`src/rtl/pheap_root_ctrl_pkg.sv`:
```
// Shared types and helpers for the pipelined heap priority queue root controller.
// Optional error-pulse output is enabled by defining PHEAP_ROOT_ERR_EN.
package pheap_root_ctrl_pkg;

  localparam int KEY_W = 8;
  localparam int VAL_W = 8;
  localparam int CAP_W = 8;

  typedef enum logic [1:0] {
    LEQ     = 2'd0,
    DEQ     = 2'd1,
    ENQ_DEQ = 2'd2
  } opcode_t;

  typedef struct packed {
    logic [KEY_W-1:0] key;
    logic [VAL_W-1:0] val;
  } kv_t;

  typedef struct packed {
    logic             active;
    logic [CAP_W-1:0] capacity;
    kv_t              kv;
  } entry_t;

  localparam kv_t    KV_EMPTY    = '0;
  localparam entry_t ENTRY_EMPTY = '0;

  typedef enum logic [1:0] {
    ST_IDLE = 2'd0,
    ST_EXEC = 2'd1,
    ST_GAP  = 2'd2
  } state_t;

  // Number of nodes in a full heap of the given depth.
  function automatic int pheap_capacity(input int levels);
    return (1 << levels) - 1;
  endfunction

  // Enqueue goes left while the left subtree has room at least equal to the right.
  function automatic logic pick_enq_pos(input entry_t l, input entry_t r);
    return !((l.capacity != '0) && (l.capacity >= r.capacity));
  endfunction

endpackage

```
`src/rtl/pheap_root_ctrl_if.sv`:
```
// Client request / dequeue-response bundle for the heap root controller.
interface pheap_root_ctrl_if;
  import pheap_root_ctrl_pkg::*;

  logic    req_valid;
  logic    req_ready;
  opcode_t req_op;
  kv_t     req_kv;
  logic    deq_valid;
  kv_t     deq_kv;

  modport master (
    output req_valid, req_op, req_kv,
    input  req_ready, deq_valid, deq_kv
  );

  modport slave (
    input  req_valid, req_op, req_kv,
    output req_ready, deq_valid, deq_kv
  );

endinterface

```
`src/rtl/pheap_root_ctrl_child_sel.sv`:
```
// Combinational comparison of an incoming key against the two level-2 nodes.
// An inactive child behaves as smaller than any key; ties between children pick left.
module pheap_root_ctrl_child_sel
  import pheap_root_ctrl_pkg::*;
(
  input  logic [KEY_W-1:0] in_key,
  input  logic             l_active,
  input  kv_t              l_kv,
  input  logic             r_active,
  input  kv_t              r_kv,
  output logic             in_gt_both,
  output logic             max_pos,
  output kv_t              max_kv
);

  logic gt_l;
  logic gt_r;
  logic pick_l;

  // Rank the incoming key against both children and select the larger child.
  always_comb begin
    gt_l       = !l_active || (in_key > l_kv.key);
    gt_r       = !r_active || (in_key > r_kv.key);
    in_gt_both = gt_l && gt_r;
    pick_l     = l_active && (!r_active || (l_kv.key >= r_kv.key));
    max_pos    = !pick_l && r_active;
    if (pick_l) begin
      max_kv = l_kv;
    end else if (r_active) begin
      max_kv = r_kv;
    end else begin
      max_kv = KV_EMPTY;
    end
  end

endmodule

```
`src/rtl/pheap_root_ctrl.sv`:
```
// Level-1 controller of the pipelined heap: holds the root entry, serves client
// ENQ/DEQ/ENQ_DEQ requests and issues work to level 2 with enforced spacing.
// Define PHEAP_ROOT_ERR_EN to add an err pulse for LEQ-when-full / DEQ-when-empty.
module pheap_root_ctrl
  import pheap_root_ctrl_pkg::*;
#(
  parameter  int LEVELS    = 4,
  parameter  int ISSUE_GAP = 2,
  localparam int CAPACITY  = pheap_capacity(LEVELS),
  localparam int CNT_W     = $clog2(CAPACITY + 1)
) (
  input  logic               clk,
  input  logic               rst,
  pheap_root_ctrl_if.slave   client,
  output logic [CNT_W-1:0]   count,
  output logic               full,
  output logic               empty,
  output logic               l2_start,
  output opcode_t            l2_op,
  output kv_t                l2_kv,
  output logic               l2_pos,
  input  logic               l2_active,
  input  entry_t             rBotL,
  input  entry_t             rBotR
`ifdef PHEAP_ROOT_ERR_EN
  ,
  output logic               err
`endif
);

  localparam int GAP_W = $clog2(ISSUE_GAP + 1);

  state_t           state;
  state_t           state_n;
  logic [GAP_W-1:0] gap;
  logic             accept;

  opcode_t          op_p0;
  kv_t              kv_p0;

  entry_t           root;
  entry_t           root_n;
  logic [CNT_W-1:0] count_n;
  logic             deq_fire;
  kv_t              deq_kv_n;
  logic             issue;
  kv_t              issue_kv;
  logic             issue_pos;

  logic             deq_valid_p1;
  kv_t              deq_kv_p1;

  logic             in_gt_both;
  logic             max_pos;
  kv_t              max_kv;

  assign full             = (count == CNT_W'(CAPACITY));
  assign empty            = (count == '0);
  assign client.req_ready = (state == ST_IDLE) && (gap == '0) && !l2_active;
  assign client.deq_valid = deq_valid_p1;
  assign client.deq_kv    = deq_kv_p1;
  assign accept           = client.req_valid && client.req_ready;

  pheap_root_ctrl_child_sel u_child_sel (
    .in_key     (kv_p0.key),
    .l_active   (rBotL.active),
    .l_kv       (rBotL.kv),
    .r_active   (rBotR.active),
    .r_kv       (rBotR.kv),
    .in_gt_both (in_gt_both),
    .max_pos    (max_pos),
    .max_kv     (max_kv)
  );

  // FSM state register.
  always_ff @(posedge clk) begin
    if (rst) begin
      state <= ST_IDLE;
    end else begin
      state <= state_n;
    end
  end

  // FSM next state: one EXEC cycle per request, then GAP only after an issue.
  always_comb begin
    state_n = state;
    case (state)
      ST_IDLE: if (accept) state_n = ST_EXEC;
      ST_EXEC: state_n = issue ? ST_GAP : ST_IDLE;
      ST_GAP:  if (gap <= GAP_W'(1)) state_n = ST_IDLE;
      default: state_n = ST_IDLE;
    endcase
  end

  // ---- p0: request capture ----
  // Latch the accepted request; evaluated in the following EXEC cycle.
  always_ff @(posedge clk) begin
    if (accept) begin
      op_p0 <= client.req_op;
      kv_p0 <= client.req_kv;
    end
  end

  // Evaluate the latched request against the root and the (idle, stable) level-2 nodes.
  always_comb begin
    root_n    = root;
    count_n   = count;
    deq_fire  = 1'b0;
    deq_kv_n  = KV_EMPTY;
    issue     = 1'b0;
    issue_kv  = KV_EMPTY;
    issue_pos = 1'b0;
    case (op_p0)
      LEQ: begin
        if (!full) begin
          count_n = count + 1'b1;
          if (!root.active) begin
            root_n = '{active: 1'b1, capacity: CAP_W'(CAPACITY - 1), kv: kv_p0};
          end else begin
            issue           = 1'b1;
            issue_pos       = pick_enq_pos(rBotL, rBotR);
            root_n.capacity = root.capacity - 1'b1;
            if (kv_p0.key > root.kv.key) begin
              root_n.kv = kv_p0;
              issue_kv  = root.kv;
            end else begin
              issue_kv  = kv_p0;
            end
          end
        end
      end
      DEQ: begin
        deq_fire = 1'b1;
        if (!empty) begin
          deq_kv_n        = root.kv;
          root_n.capacity = root.capacity + 1'b1;
          count_n         = count - 1'b1;
          if (!rBotL.active && !rBotR.active) begin
            root_n.active = 1'b0;
            root_n.kv     = KV_EMPTY;
          end else begin
            root_n.kv = max_kv;
            issue     = 1'b1;
            issue_pos = max_pos;
          end
        end
      end
      ENQ_DEQ: begin
        deq_fire = 1'b1;
        if (!root.active || (kv_p0.key >= root.kv.key)) begin
          deq_kv_n = kv_p0;
        end else begin
          deq_kv_n = root.kv;
          if (in_gt_both) begin
            root_n.kv = kv_p0;
          end else begin
            root_n.kv = max_kv;
            issue     = 1'b1;
            issue_kv  = kv_p0;
            issue_pos = max_pos;
          end
        end
      end
      default: ;
    endcase
  end

  // ---- p1: registered results, start pulse and issue-gap counter ----
  // Commit EXEC results; start/deq_valid are single-cycle pulses.
  always_ff @(posedge clk) begin
    if (rst) begin
      root         <= '{active: 1'b0, capacity: CAP_W'(CAPACITY), kv: KV_EMPTY};
      count        <= '0;
      gap          <= '0;
      deq_valid_p1 <= 1'b0;
      deq_kv_p1    <= KV_EMPTY;
      l2_start     <= 1'b0;
      l2_op        <= LEQ;
      l2_kv        <= KV_EMPTY;
      l2_pos       <= 1'b0;
    end else begin
      deq_valid_p1 <= 1'b0;
      l2_start     <= 1'b0;
      if (state == ST_EXEC) begin
        root         <= root_n;
        count        <= count_n;
        deq_valid_p1 <= deq_fire;
        if (deq_fire) deq_kv_p1 <= deq_kv_n;
        l2_start     <= issue;
        if (issue) begin
          l2_op  <= op_p0;
          l2_kv  <= issue_kv;
          l2_pos <= issue_pos;
        end
        gap <= issue ? GAP_W'(ISSUE_GAP) : '0;
      end else if (state == ST_GAP) begin
        gap <= gap - 1'b1;
      end
    end
  end

`ifdef PHEAP_ROOT_ERR_EN
  logic err_n;
  assign err_n = ((op_p0 == LEQ) && full) || ((op_p0 == DEQ) && empty);

  // Error pulse aligned with the request's result cycle.
  always_ff @(posedge clk) begin
    if (rst) begin
      err <= 1'b0;
    end else begin
      err <= (state == ST_EXEC) && err_n;
    end
  end
`endif

endmodule

```
`src/flat_wrapper.sv`:
```
// flat-port wrapper written by rule: the top's interface ports become plain ports
module pheap_root_ctrl_flat import pheap_root_ctrl_pkg::*;
#(
  parameter  int LEVELS    = 4,
  parameter  int ISSUE_GAP = 2,
  localparam int CAPACITY  = pheap_capacity(LEVELS),
  localparam int CNT_W     = $clog2(CAPACITY + 1)
)
  (clk, rst, count, full, empty, l2_start, l2_op, l2_kv, l2_pos, l2_active, rBotL, rBotR, client_req_valid, client_req_op, client_req_kv, client_req_ready, client_deq_valid, client_deq_kv);
  pheap_root_ctrl_if client_i ();
  input  logic clk;
  input  logic rst;
  output logic [CNT_W-1:0] count;
  output logic full;
  output logic empty;
  output logic l2_start;
  output opcode_t l2_op;
  output kv_t l2_kv;
  output logic l2_pos;
  input  logic l2_active;
  input  entry_t rBotL;
  input  entry_t rBotR;
  input wire logic [$bits(client_i.req_valid)-1:0] client_req_valid;
  input wire logic [$bits(client_i.req_op)-1:0] client_req_op;
  input wire logic [$bits(client_i.req_kv)-1:0] client_req_kv;
  output wire logic [$bits(client_i.req_ready)-1:0] client_req_ready;
  output wire logic [$bits(client_i.deq_valid)-1:0] client_deq_valid;
  output wire logic [$bits(client_i.deq_kv)-1:0] client_deq_kv;
  assign client_i.req_valid = client_req_valid;
  assign client_i.req_op = client_req_op;
  assign client_i.req_kv = client_req_kv;
  assign client_req_ready = client_i.req_ready;
  assign client_deq_valid = client_i.deq_valid;
  assign client_deq_kv = client_i.deq_kv;
  pheap_root_ctrl #(.LEVELS(LEVELS), .ISSUE_GAP(ISSUE_GAP)) u_core (.clk(clk), .rst(rst), .client(client_i), .count(count), .full(full), .empty(empty), .l2_start(l2_start), .l2_op(l2_op), .l2_kv(l2_kv), .l2_pos(l2_pos), .l2_active(l2_active), .rBotL(rBotL), .rBotR(rBotR));
endmodule
```
`config.mk`:
```
export PLATFORM = asap7
export DESIGN_NAME = pheap_root_ctrl_flat
export DESIGN_NICKNAME = d
export VERILOG_FILES = /design/src/rtl/pheap_root_ctrl_pkg.sv /design/src/rtl/pheap_root_ctrl_if.sv /design/src/rtl/pheap_root_ctrl_child_sel.sv /design/src/rtl/pheap_root_ctrl.sv /design/src/flat_wrapper.sv
export SDC_FILE = /design/constraint.sdc
export NUM_CORES = 1
export LEC_CHECK = 0
export BUFFER_PORTS_ARGS = -buffer_cell BUFx2_ASAP7_75t_R
export CAP_MARGIN = 20
export CORE_MARGIN = 0.5
export CORE_UTILIZATION = 35
export CORNER = WC
export DETAILED_ROUTE_END_ITERATION = 10
export PLACE_DENSITY = 0.62
export SETUP_SLACK_MARGIN = 20.0
export SYNTH_ARGS = -nofsm -noshare
export SYNTH_HDL_FRONTEND = slang
export SYNTH_SLANG_ARGS = --single-unit
```
`constraint.sdc`:
```
# times in ps, capacitances in fF
create_clock -name clk -period 1560 [get_ports clk]
set_input_delay 234 -clock clk [delete_from_list [all_inputs] [get_ports clk]]
set_output_delay 234 -clock clk [all_outputs]
set_load 1 [all_outputs]
```
# --- After elaboration in Yosys (flattened, before gate mapping) ---
# Index checks and enable logic that the tools add are counted.
classes:
  bitwise: 1
  addsub: 5
  mux: 45
  order_cmp: 7
  eq_ne: 12
  n_reduce_logical: 34
op_table:
  columns: ["cell", "count"]
  rows:
  - ["2-to-1 mux 16 bit", 13]
  - ["case mux 16 bit (2 select lines)", 2]
  - ["2-to-1 mux 25 bit", 2]
  - ["case mux 16 bit (3 select lines)", 1]
  - [">= comparator 8 bit", 3]
  - ["> comparator 8 bit", 3]
  - ["2-to-1 mux 24 bit", 1]
  - ["case mux 9 bit (2 select lines)", 1]
  - ["2-to-1 mux 1 bit", 14]
  - ["2-to-1 mux 2 bit", 5]
  - ["adder 8 x 1 -> 8 bit (second input constant)", 1]
  - ["logical AND 1 bit", 8]
  - ["2-to-1 mux 4 bit", 2]
  - ["case mux 4 bit (2 select lines)", 1]
  - ["nonzero test 8 bit", 1]
  - ["subtractor 8 x 1 -> 8 bit (second input constant)", 1]
  - ["zero test 1 bit", 6]
  - ["zero test 2 bit", 3]
  - ["inequality test 2 x 1 -> 1 bit (second input constant)", 3]
  - ["inequality test 2 bit (second input constant)", 3]
  - ["case mux 1 bit (3 select lines)", 2]
  - ["case mux 2 bit (3 select lines)", 1]
  - ["AND reduction 2 bit", 3]
  - ["AND reduction 6 bit", 1]
  - ["16 further kinds", 23]
totals:
  regBits: 88
  output_inout_bits: 44

# --- Depth between registers and ports, before layout ---
# Gate-level depths: netlist of the first run.
depth:
  depth_word: 8
  mapped_depth: 11
  mapped_depth_nobuf: 8

# --- By module ---
# Synthesis of the first run repeated with hierarchy kept, for this count alone.
unflattened:
  hier_cells: 685
  hier_area_um2: 86.911
by_module_without_submodules:
  columns: ["module", "instances", "cells_per_inst", "seq_area_each_um2", "area_per_inst_um2"]
  rows:
  - ["pheap_root_ctrl", 1, 547, 23.328, 72.987]
  - ["pheap_root_ctrl_child_sel", 1, 138, 0.000, 13.924]

# --- Least setup slack after synthesis of the first run ---
# OpenSTA, ideal clock, no wires.
synth_path:
  kind: "input-to-reg"
  from: "input port rBotL[14] (netlist name)"
  to: "register u_core.root[0] (netlist name)"
  slack_ps: 865.2
  path_buffers: 3
  stages: 11
  arrival_ps: 667.9
  path_cell_list: "BUFx3 -> XNOR2x2 -> AND2x2 -> AND5x1 -> OAI21x1 -> NAND2x1 -> BUFx2 -> AO21x1 -> AO21x1 -> OA211x2 -> BUFx6f"
synth_via:
  elab_chain_len: 7
  elab_cells_between_ends: 12
  classes_between: "order compare (2); mux (6); reduce/logical (4)"
synth_lines:
  columns: ["element", "line", "source"]
  rows:
  - ["from (decl)", "flat_wrapper.sv:21", "input entry_t rBotL;"]
  - [">= comparator 8 bit", "pheap_root_ctrl_child_sel.sv:25", "pick_l = l_active && (!r_active || (l_kv.key >= r_kv.key));"]
  - ["logical OR 1 bit", "pheap_root_ctrl_child_sel.sv:25", null]
  - ["logical AND 1 bit", "pheap_root_ctrl_child_sel.sv:25", null]
  - ["2-to-1 mux 16 bit", "pheap_root_ctrl_child_sel.sv:27", "if (pick_l) begin"]
  - ["2-to-1 mux 16 bit (on tied branches)", "pheap_root_ctrl.sv:154, pheap_root_ctrl.sv:138", null]
  - ["2-to-1 mux 16 bit or 2-to-1 mux 25 bit (tied branches)", "pheap_root_ctrl.sv:150, pheap_root_ctrl.sv:134", null]
  - ["case mux 16 bit (3 select lines) (*)", "pheap_root_ctrl.sv:113", "case (op_p0)"]
  - ["to (signal assigned)", "pheap_root_ctrl.sv:172", "root <= '{active: 1'b0, capacity: CAP_W'(CAPACITY), kv: KV_EMPTY};"]
  - ["to (signal assigned)", "pheap_root_ctrl.sv:185", "root <= root_n;"]
  - ["to (decl)", "pheap_root_ctrl.sv:41", "entry_t root;"]
# Every way passes the cells marked *; elsewhere a longest branch is shown, timed or not. The select of a mux whose other input is x is not followed.
# A chain may end at the register's enable or synchronous reset.

# --- Worst setup path after layout of the first run ---
layout_path:
  from: "register u_core.kv_p0[14] (netlist name)"
  to: "register u_core.l2_pos"
layout_via:
  elab_chain_len: 7
  elab_cells_between_ends: 14
  classes_between: "order compare (3); mux (6); reduce/logical (5)"
layout_lines:
  columns: ["element", "line", "source"]
  rows:
  - ["from (decl)", "pheap_root_ctrl.sv:39", "kv_t kv_p0;"]
  - ["from (signal assigned)", "pheap_root_ctrl.sv:100", "kv_p0 <= client.req_kv;"]
  - ["> comparator 8 bit (on tied branches)", "pheap_root_ctrl_child_sel.sv:22, pheap_root_ctrl_child_sel.sv:23", null]
  - ["logical OR 1 bit (on tied branches)", "pheap_root_ctrl_child_sel.sv:22, pheap_root_ctrl_child_sel.sv:23", null]
  - ["logical AND 1 bit", "pheap_root_ctrl_child_sel.sv:24", "in_gt_both = gt_l && gt_r;"]
  - ["2-to-1 mux 1 bit", "pheap_root_ctrl.sv:154", "if (in_gt_both) begin"]
  - ["2-to-1 mux 1 bit", "pheap_root_ctrl.sv:150", "if (!root.active || (kv_p0.key >= root.kv.key)) begin"]
  - ["case mux 1 bit (3 select lines)", "pheap_root_ctrl.sv:113", null]
  - ["AND reduction 2 bit (no source line)", null, null]
  - ["to (signal assigned)", "pheap_root_ctrl.sv:193", "l2_pos <= issue_pos;"]
  - ["to (decl)", "pheap_root_ctrl.sv:21", "output logic l2_pos,"]
# Parallel ways exist; a longest one is shown, timed or not.

==> results.md, run 1 <==
* Status: completed
* Finish-stage setup viols at 0
* Rows at 55
* Worst skew pair latency at between 90 and 100 ps
* Fin crit share at 0.455
* HP Class: reg -> reg
* Die Width at 16.0 um
* Cell Pwr Density at 1640 nW/um2
* Design area at 86.3 um2
* RSZ-0062 raised after global routing: no
* Die Y at 16.0 um
* Synth Cell Area at between 70 and 80 um2
* Slew Viols, Final at 0
* Worst setup path category: reg -> reg
* First-pass GRT wire length at 2590 um
* Max Clk Rate at 1.41 GHz
* Synthesized flop and latch total at 80
* Synth top area cells: DFFHQNx1 30%, AO21x1 10%, OA22x2 6.5%
* Final core utilization at 0.388
* Leakage at 1.04 uW
* Pin count of the biggest net entering global routing at 38
* Max FO, Critical Path at 22
* PortBufs at 115
* GRT Resource Usage Total at 0.0770
* H-tree Lvls at 3
* Fin nets at roughly 780
* Worst-Margin Slew at approximately 220 ps
* Area leader, netlist: DFFHQNx1
* DRC Markers at 0
* Slew headroom at 0.320
* Vias in the first global route at 5237
* Setup crit end kind: flop
* CP arrival at 777 ps
* DPL Wire Length at 1260 um
* Root Buffer: BUFx4
* GPL Wtd Cong at around 0.54
* Tmin final at 710 ps
* Setup TNS at 0 ps
* Post-DRT Antenna Nets at 0
* Yosys warns at 1
* GR Overflow Total at 0
* Die area at 256 um2
* Vias after detailed routing at 5726
* Initial DRC count at 81
* Synth top area share at 0.296
* Core footprint at 222 um2
* Crit. Startpoint: u_core.kv_p0[14]
* Initial Utilization at 0.355
* Final Skew at 7.51 ps
* Unique masters post-synth at 42
* Critical Path RT at about 1600 ps
* CTS max path bufs at 2
* WL/cell at 2.00 um
* Hold buffers post-CTS at 0
* # resized after CTS at 0
* Seq/Total Area, Yosys at 0.296
* Vias/cell at 7.01
* CTS Buf Count at 9
* Avg Cell Area, Syn at 0.124 um2
* Share of post-route cells with drive strength above 1 at 0.386
* Hold path start: u_core.l2_pos
* Area after DPL at between 80 and 90 um2
* Synthesized Nets at 706
* Total power at 142 uW
* Cells after synthesis at 633
* Critical R2R Launch: u_core.kv_p0[14]
* # clock sinks at 80
* Reg clk slew, reported paths at 41 ps
* DRT Wirelength at between 1500 and 2000 um
* Pre-antenna DRT Iters at 4
* I/O pins at 116
* CTS tree: done
* Hold Fails Final Rpt at 0
* Worst Setup Start Kind: flop
* Post-CTS setup buffer count at 0
* Max VDD drop at 0.000454 V
* Area grow syn2layout at 9.51%
* Ant diodes at 0
* Maxcap violations at 0
per-stage QoR:
| stage | setup slack (ps) | instances | hold WS, ps |
|---|---|---|---|
| after detailed placement | 756 | 801 | 94.4 |
| after CTS | 852 | 817 | 94.3 |
| final | 850 | 817 | 93.6 |
| after floorplan | 865 | 633 | 82.5 |
| after global placement | 761 | 801 | 94.7 |
| after global routing | 828 | 817 | 99.1 |
registers in the layout, summed over array words and instances, names as in the netlist, 2 cells and up:
name                  flops
u_core.root              17
u_core.client.deq_kv     16
u_core.kv_p0             16
u_core.l2_kv             16
u_core.count              4
u_core.gap                2
u_core.l2_op              2
u_core.op_p0              2
u_core.state              2
cells by family after synthesis:
kind of cell	synth area share
buf+inv	0.131
compound gates	0.334
fa+ha+maj	0.0109
xor+xnor	0.0513
simple gates	0.177
flops	0.296
area by class of cell:
class / instances / area (um2)
fill: 1174 / 136
multi-input combinational: 410 / 45.2
sequential: 80 / 23.3
timing repair buffer: 120 / 8.75
inverter: 81 / 3.59
tap: 110 / 3.21
clock buffer: 12 / 1.68
clock inverter: 4 / 0.569
metal layers:
metal  vias to the layer above  global-route usage  routed length [um]
M7                           -                   0                   0
M6                           0                   0                   0
M5                           0              0.0184                  42
M4                          62              0.0217                 110
M3                         298               0.134                 713
M2                        3050               0.204                 772
M1                        2316                   -                   -
where the power goes:
group	total (uW)	switching, uW	internal, uW
clock network	34.8	17.5	17.3
registers	61.7	7.50	54.0
logic	45.3	20.6	24.0
total	142	45.5	95.2
Yosys cell counts:
cell and instances:
OAI21x1 5, OA31x2 2, OA21x2 8, BUFx2 28
BUFx3 9, OR2x2 11, FAx1 1, OR5x1 3
NAND3x1 2, BUFx6f 23, AO22x1 3, AOI21x1 38
BUFx12f 2, AND5x2 1, INVx3 1, XOR2x2 1
DFFHQNx1 80, AO222x2 1, AND2x2 17, AOI211x1 3
MAJx2 5, OR4x1 5, NOR2x1 40, AOI22x1 2
OA22x2 35, AO221x1 6, INVx2 1, NAND2x1 29
INVx1 79, XNOR2x2 22, OAI22x1 4, AO211x2 1
AND3x1 13, OA211x2 29, AO21x1 91, AND3x4 1
OR3x1 5, AND4x1 18, AOI221x1 2, XNOR2x1 2
AO32x2 1, AND5x1 3
layout by cell type, fill, tap and decap left out, drive strengths merged:
master	n
AND2	17
AND3	14
AND4	18
AND5	4
AO21	91
AO211	1
AO22	3
AO221	6
AO222	1
AO32	1
AOI21	38
AOI211	3
AOI22	2
AOI221	2
BUF	132
CKINVDC	1
DFFHQN	80
FA	1
INV	84
MAJ	5
NAND2	29
NAND3	2
NOR2	40
OA21	8
OA211	29
OA22	35
OA31	2
OAI21	5
OAI22	4
OR2	11
OR3	5
OR4	5
OR5	3
XNOR2	24
XOR2	1
path summary, 6_finish.rpt:
kind                    to  slack (ps)  depth (start not counted)
min          u_core.l2_pos          94                          1
min reg2reg  u_core.l2_pos          94                          1
max          u_core.l2_pos         850                          8
max reg2reg  u_core.l2_pos         850                          8
worst max-delay path: stages, from the launching register on:
cell,delay (ps)
DFFHQNx1,151
XNOR2x2,83
OR5x1,80
AO21x1,40
AO211x2,43
OR2x2,47
AO32x2,113
OA211x2,96
AOI211x1,23
Power figures use the tool's default switching activity.
==> inputs of run 2 (changes only) <==
PLACE_DENSITY = 0.64   (was 0.62)
clock period = 600 ps   (was 1560 ps; I/O delays follow)
==> results.md, run 2 (same netlist as run 1, synthesis figures left out) <==
* Setup TNS at 0 ps (unchanged)
* RSZ-0062 raised after global routing: yes (was no)
* Finish-stage setup viols at 0 (unchanged)
* DPL Wire Length at 1290 um (was 1260 um)
* Pin count of the biggest net entering global routing at 38 (unchanged)
* PortBufs at 115 (unchanged)
* Worst setup path category: reg -> reg (unchanged)
* HP Class: in -> reg (was reg -> reg)
* Max FO, Critical Path at 32 (was 22)
* Commonest cells after routing, fill and taps aside: 135 x BUFx2, 90 x AO21x1, 79 x INVx1 (was 120 x BUFx2, 91 x AO21x1, 80 x DFFHQNx1)
* Fin crit share at 0.945 (was 0.455)
* Critical Path RT at 674 ps (was 1627 ps)
* Root Buffer: BUFx4 (unchanged)
* Final Skew at 6.43 ps (was 7.51 ps)
* GR Overflow Total at 0 (unchanged)
* Largest register FFs at 17 (unchanged)
* Status: completed (unchanged)
* DRT Wirelength at 1680 um (was 1640 um)
* Die area at 256 um2 (unchanged)
* Core footprint at 222 um2 (unchanged)
* Max VDD drop at 0.00113 V (was 0.000454 V)
* Hold Fails Final Rpt at 0 (unchanged)
* CTS Buf Count at 9 (unchanged)
* Total power at 363 uW (was 142 uW)
* Reg with most FFs: u_core.root (unchanged)
* GRT Resource Usage Total at 0.0796 (was 0.0770)
* Initial DRC count at 144 (was 81)
* Worst skew pair latency at 95 ps (was 96 ps)
* Cell Pwr Density at 4110 nW/um2 (was 1640 nW/um2)
* Share of post-route cells with drive strength above 1 at 0.415 (was 0.386)
* Die Width at 16.0 um (unchanged)
* Wire length on M3 at 725 um (was 713 um)
* WL/cell at 1.98 um (was 2.00 um)
* Vias/cell at 6.90 (was 7.01)
* Pre-antenna DRT Iters at 3 (was 4)
* Commonest non-fill, non-tap cell in the layout: BUFx2 (unchanged)
* Wire length on M4 at 124 um (was 110 um)
* Post-DRT Antenna Nets at 0 (unchanged)
* Ant diodes at 0 (unchanged)
* Routed M2 length at 779 um (was 772 um)
* Fin nets at 803 (was 775)
* Vias after detailed routing at 5832 (was 5726)
* Reg clk slew, reported paths at 38 ps (was 41 ps)
* DRC Markers at 0 (unchanged)
* Vias in the first global route at 5321 (was 5237)
* Slew headroom at 0.177 (was 0.320)
* Worst Setup Start Kind: flop (unchanged)
* CTS max path bufs at 2 (unchanged)
* Worst-Margin Slew at 263 ps (was 218 ps)
* Rows at 55 (unchanged)
* CTS tree: done (unchanged)
* Initial Utilization at 0.355 (unchanged)
* Die Y at 16.0 um (unchanged)
* H-tree Lvls at 3 (unchanged)
* I/O pins at 116 (unchanged)
* Setup crit end kind: flop (unchanged)
* DR top layer: M5 (unchanged)
* Max Clk Rate at 1.76 GHz (was 1.41 GHz)
* # clock sinks at 80 (unchanged)
* CP arrival at 641 ps (was 777 ps)
* GPL Wtd Cong at 0.579 (was 0.541)
* First-pass GRT wire length at 2640 um (was 2590 um)
* Leakage at 1.09 uW (was 1.04 uW)
* Area grow syn2layout at 12.3% (was 9.51%)
* Maxcap violations at 0 (unchanged)
* Final hold slack at 16.6 ps (was 93.6 ps)
* Tmin final at 567 ps (was 710 ps)
* Slew Viols, Final at 0 (unchanged)
==> run 2: cell types whose count changed in the layout (fill, tap and decap cells not counted), sizes merged <==
| cell | before | now |
|---|---|---|
| BUF | 132 | 160 |
| CKINVDC | 1 | 0 |
| INV | 84 | 85 |
==> run 2: final cells by class <==
cell class              count  area [um2]
well taps                 110        3.21
inverters                  81        3.59
fillers                  1178         134
multi-input cells         410        45.2
clock buffers              12        1.31
repair buffers            148        11.5
flip-flops and latches     80        23.4
clock inverters             4       0.321
==> run 2: timing repair <==
item / in CTS / in global routing
setup buffers: 1 / 8
hold buffers: 0 / 0
setup endpoints to repair: 11 / 49
pin swaps: 0 / 2
gates resized for setup: 2 / 6
==> run 2: report_power, final <==
| part | total (uW) | leakage [uW] | switching (uW) | internal, uW |
|---|---|---|---|---|
| sequential | 156 | 0.215 | 14.8 | 141 |
| clock | 76.1 | 0.0269 | 43.4 | 32.7 |
| combinational | 132 | 0.846 | 61.2 | 69.5 |
| total | 363 | 1.09 | 119 | 243 |
==> run 2: metal layers <==
metal	up-vias	track usage
M6	0	0
M4	64	0.0221
M3	303	0.138
M5	0	0.0213
M2	3092	0.210
M1	2373	-
M7	-	0
==> run 2: through the flow <==
stage,std cells,utilization,setup slack [ps],area (um2)
finish,845,0.398,32.8,88.4
global placement,820,0.386,26.8,85.8
global route,845,0.398,17.2,88.4
CTS,837,0.394,20.3,87.6
floorplan,633,-,30.9,78.8
detailed placement,820,0.386,23.5,85.8
==> run 2: worst max-delay path, cell delays in order, from the launching register on <==
cell and delay (ps):
DFFHQNx1 94, BUFx2 59, INVx3 20, OR2x2 39, OA211x2 58, OAI22x1 47, AND3x4 61, AOI221x1 34
BUFx6f 56, NAND2x1 27, OA211x2 41
==> run 2: final timing paths <==
path	slack (ps)	end	from	cells past startpoint
worst max-delay path	33	u_core.root[7]	u_core.kv_p0[13]	10
worst max register to register	33	u_core.root[7]	u_core.kv_p0[13]	10
worst min register to register	95	u_core.l2_pos	u_core.l2_pos	1
worst min-delay path	17	u_core.state[0]	client_req_valid	2
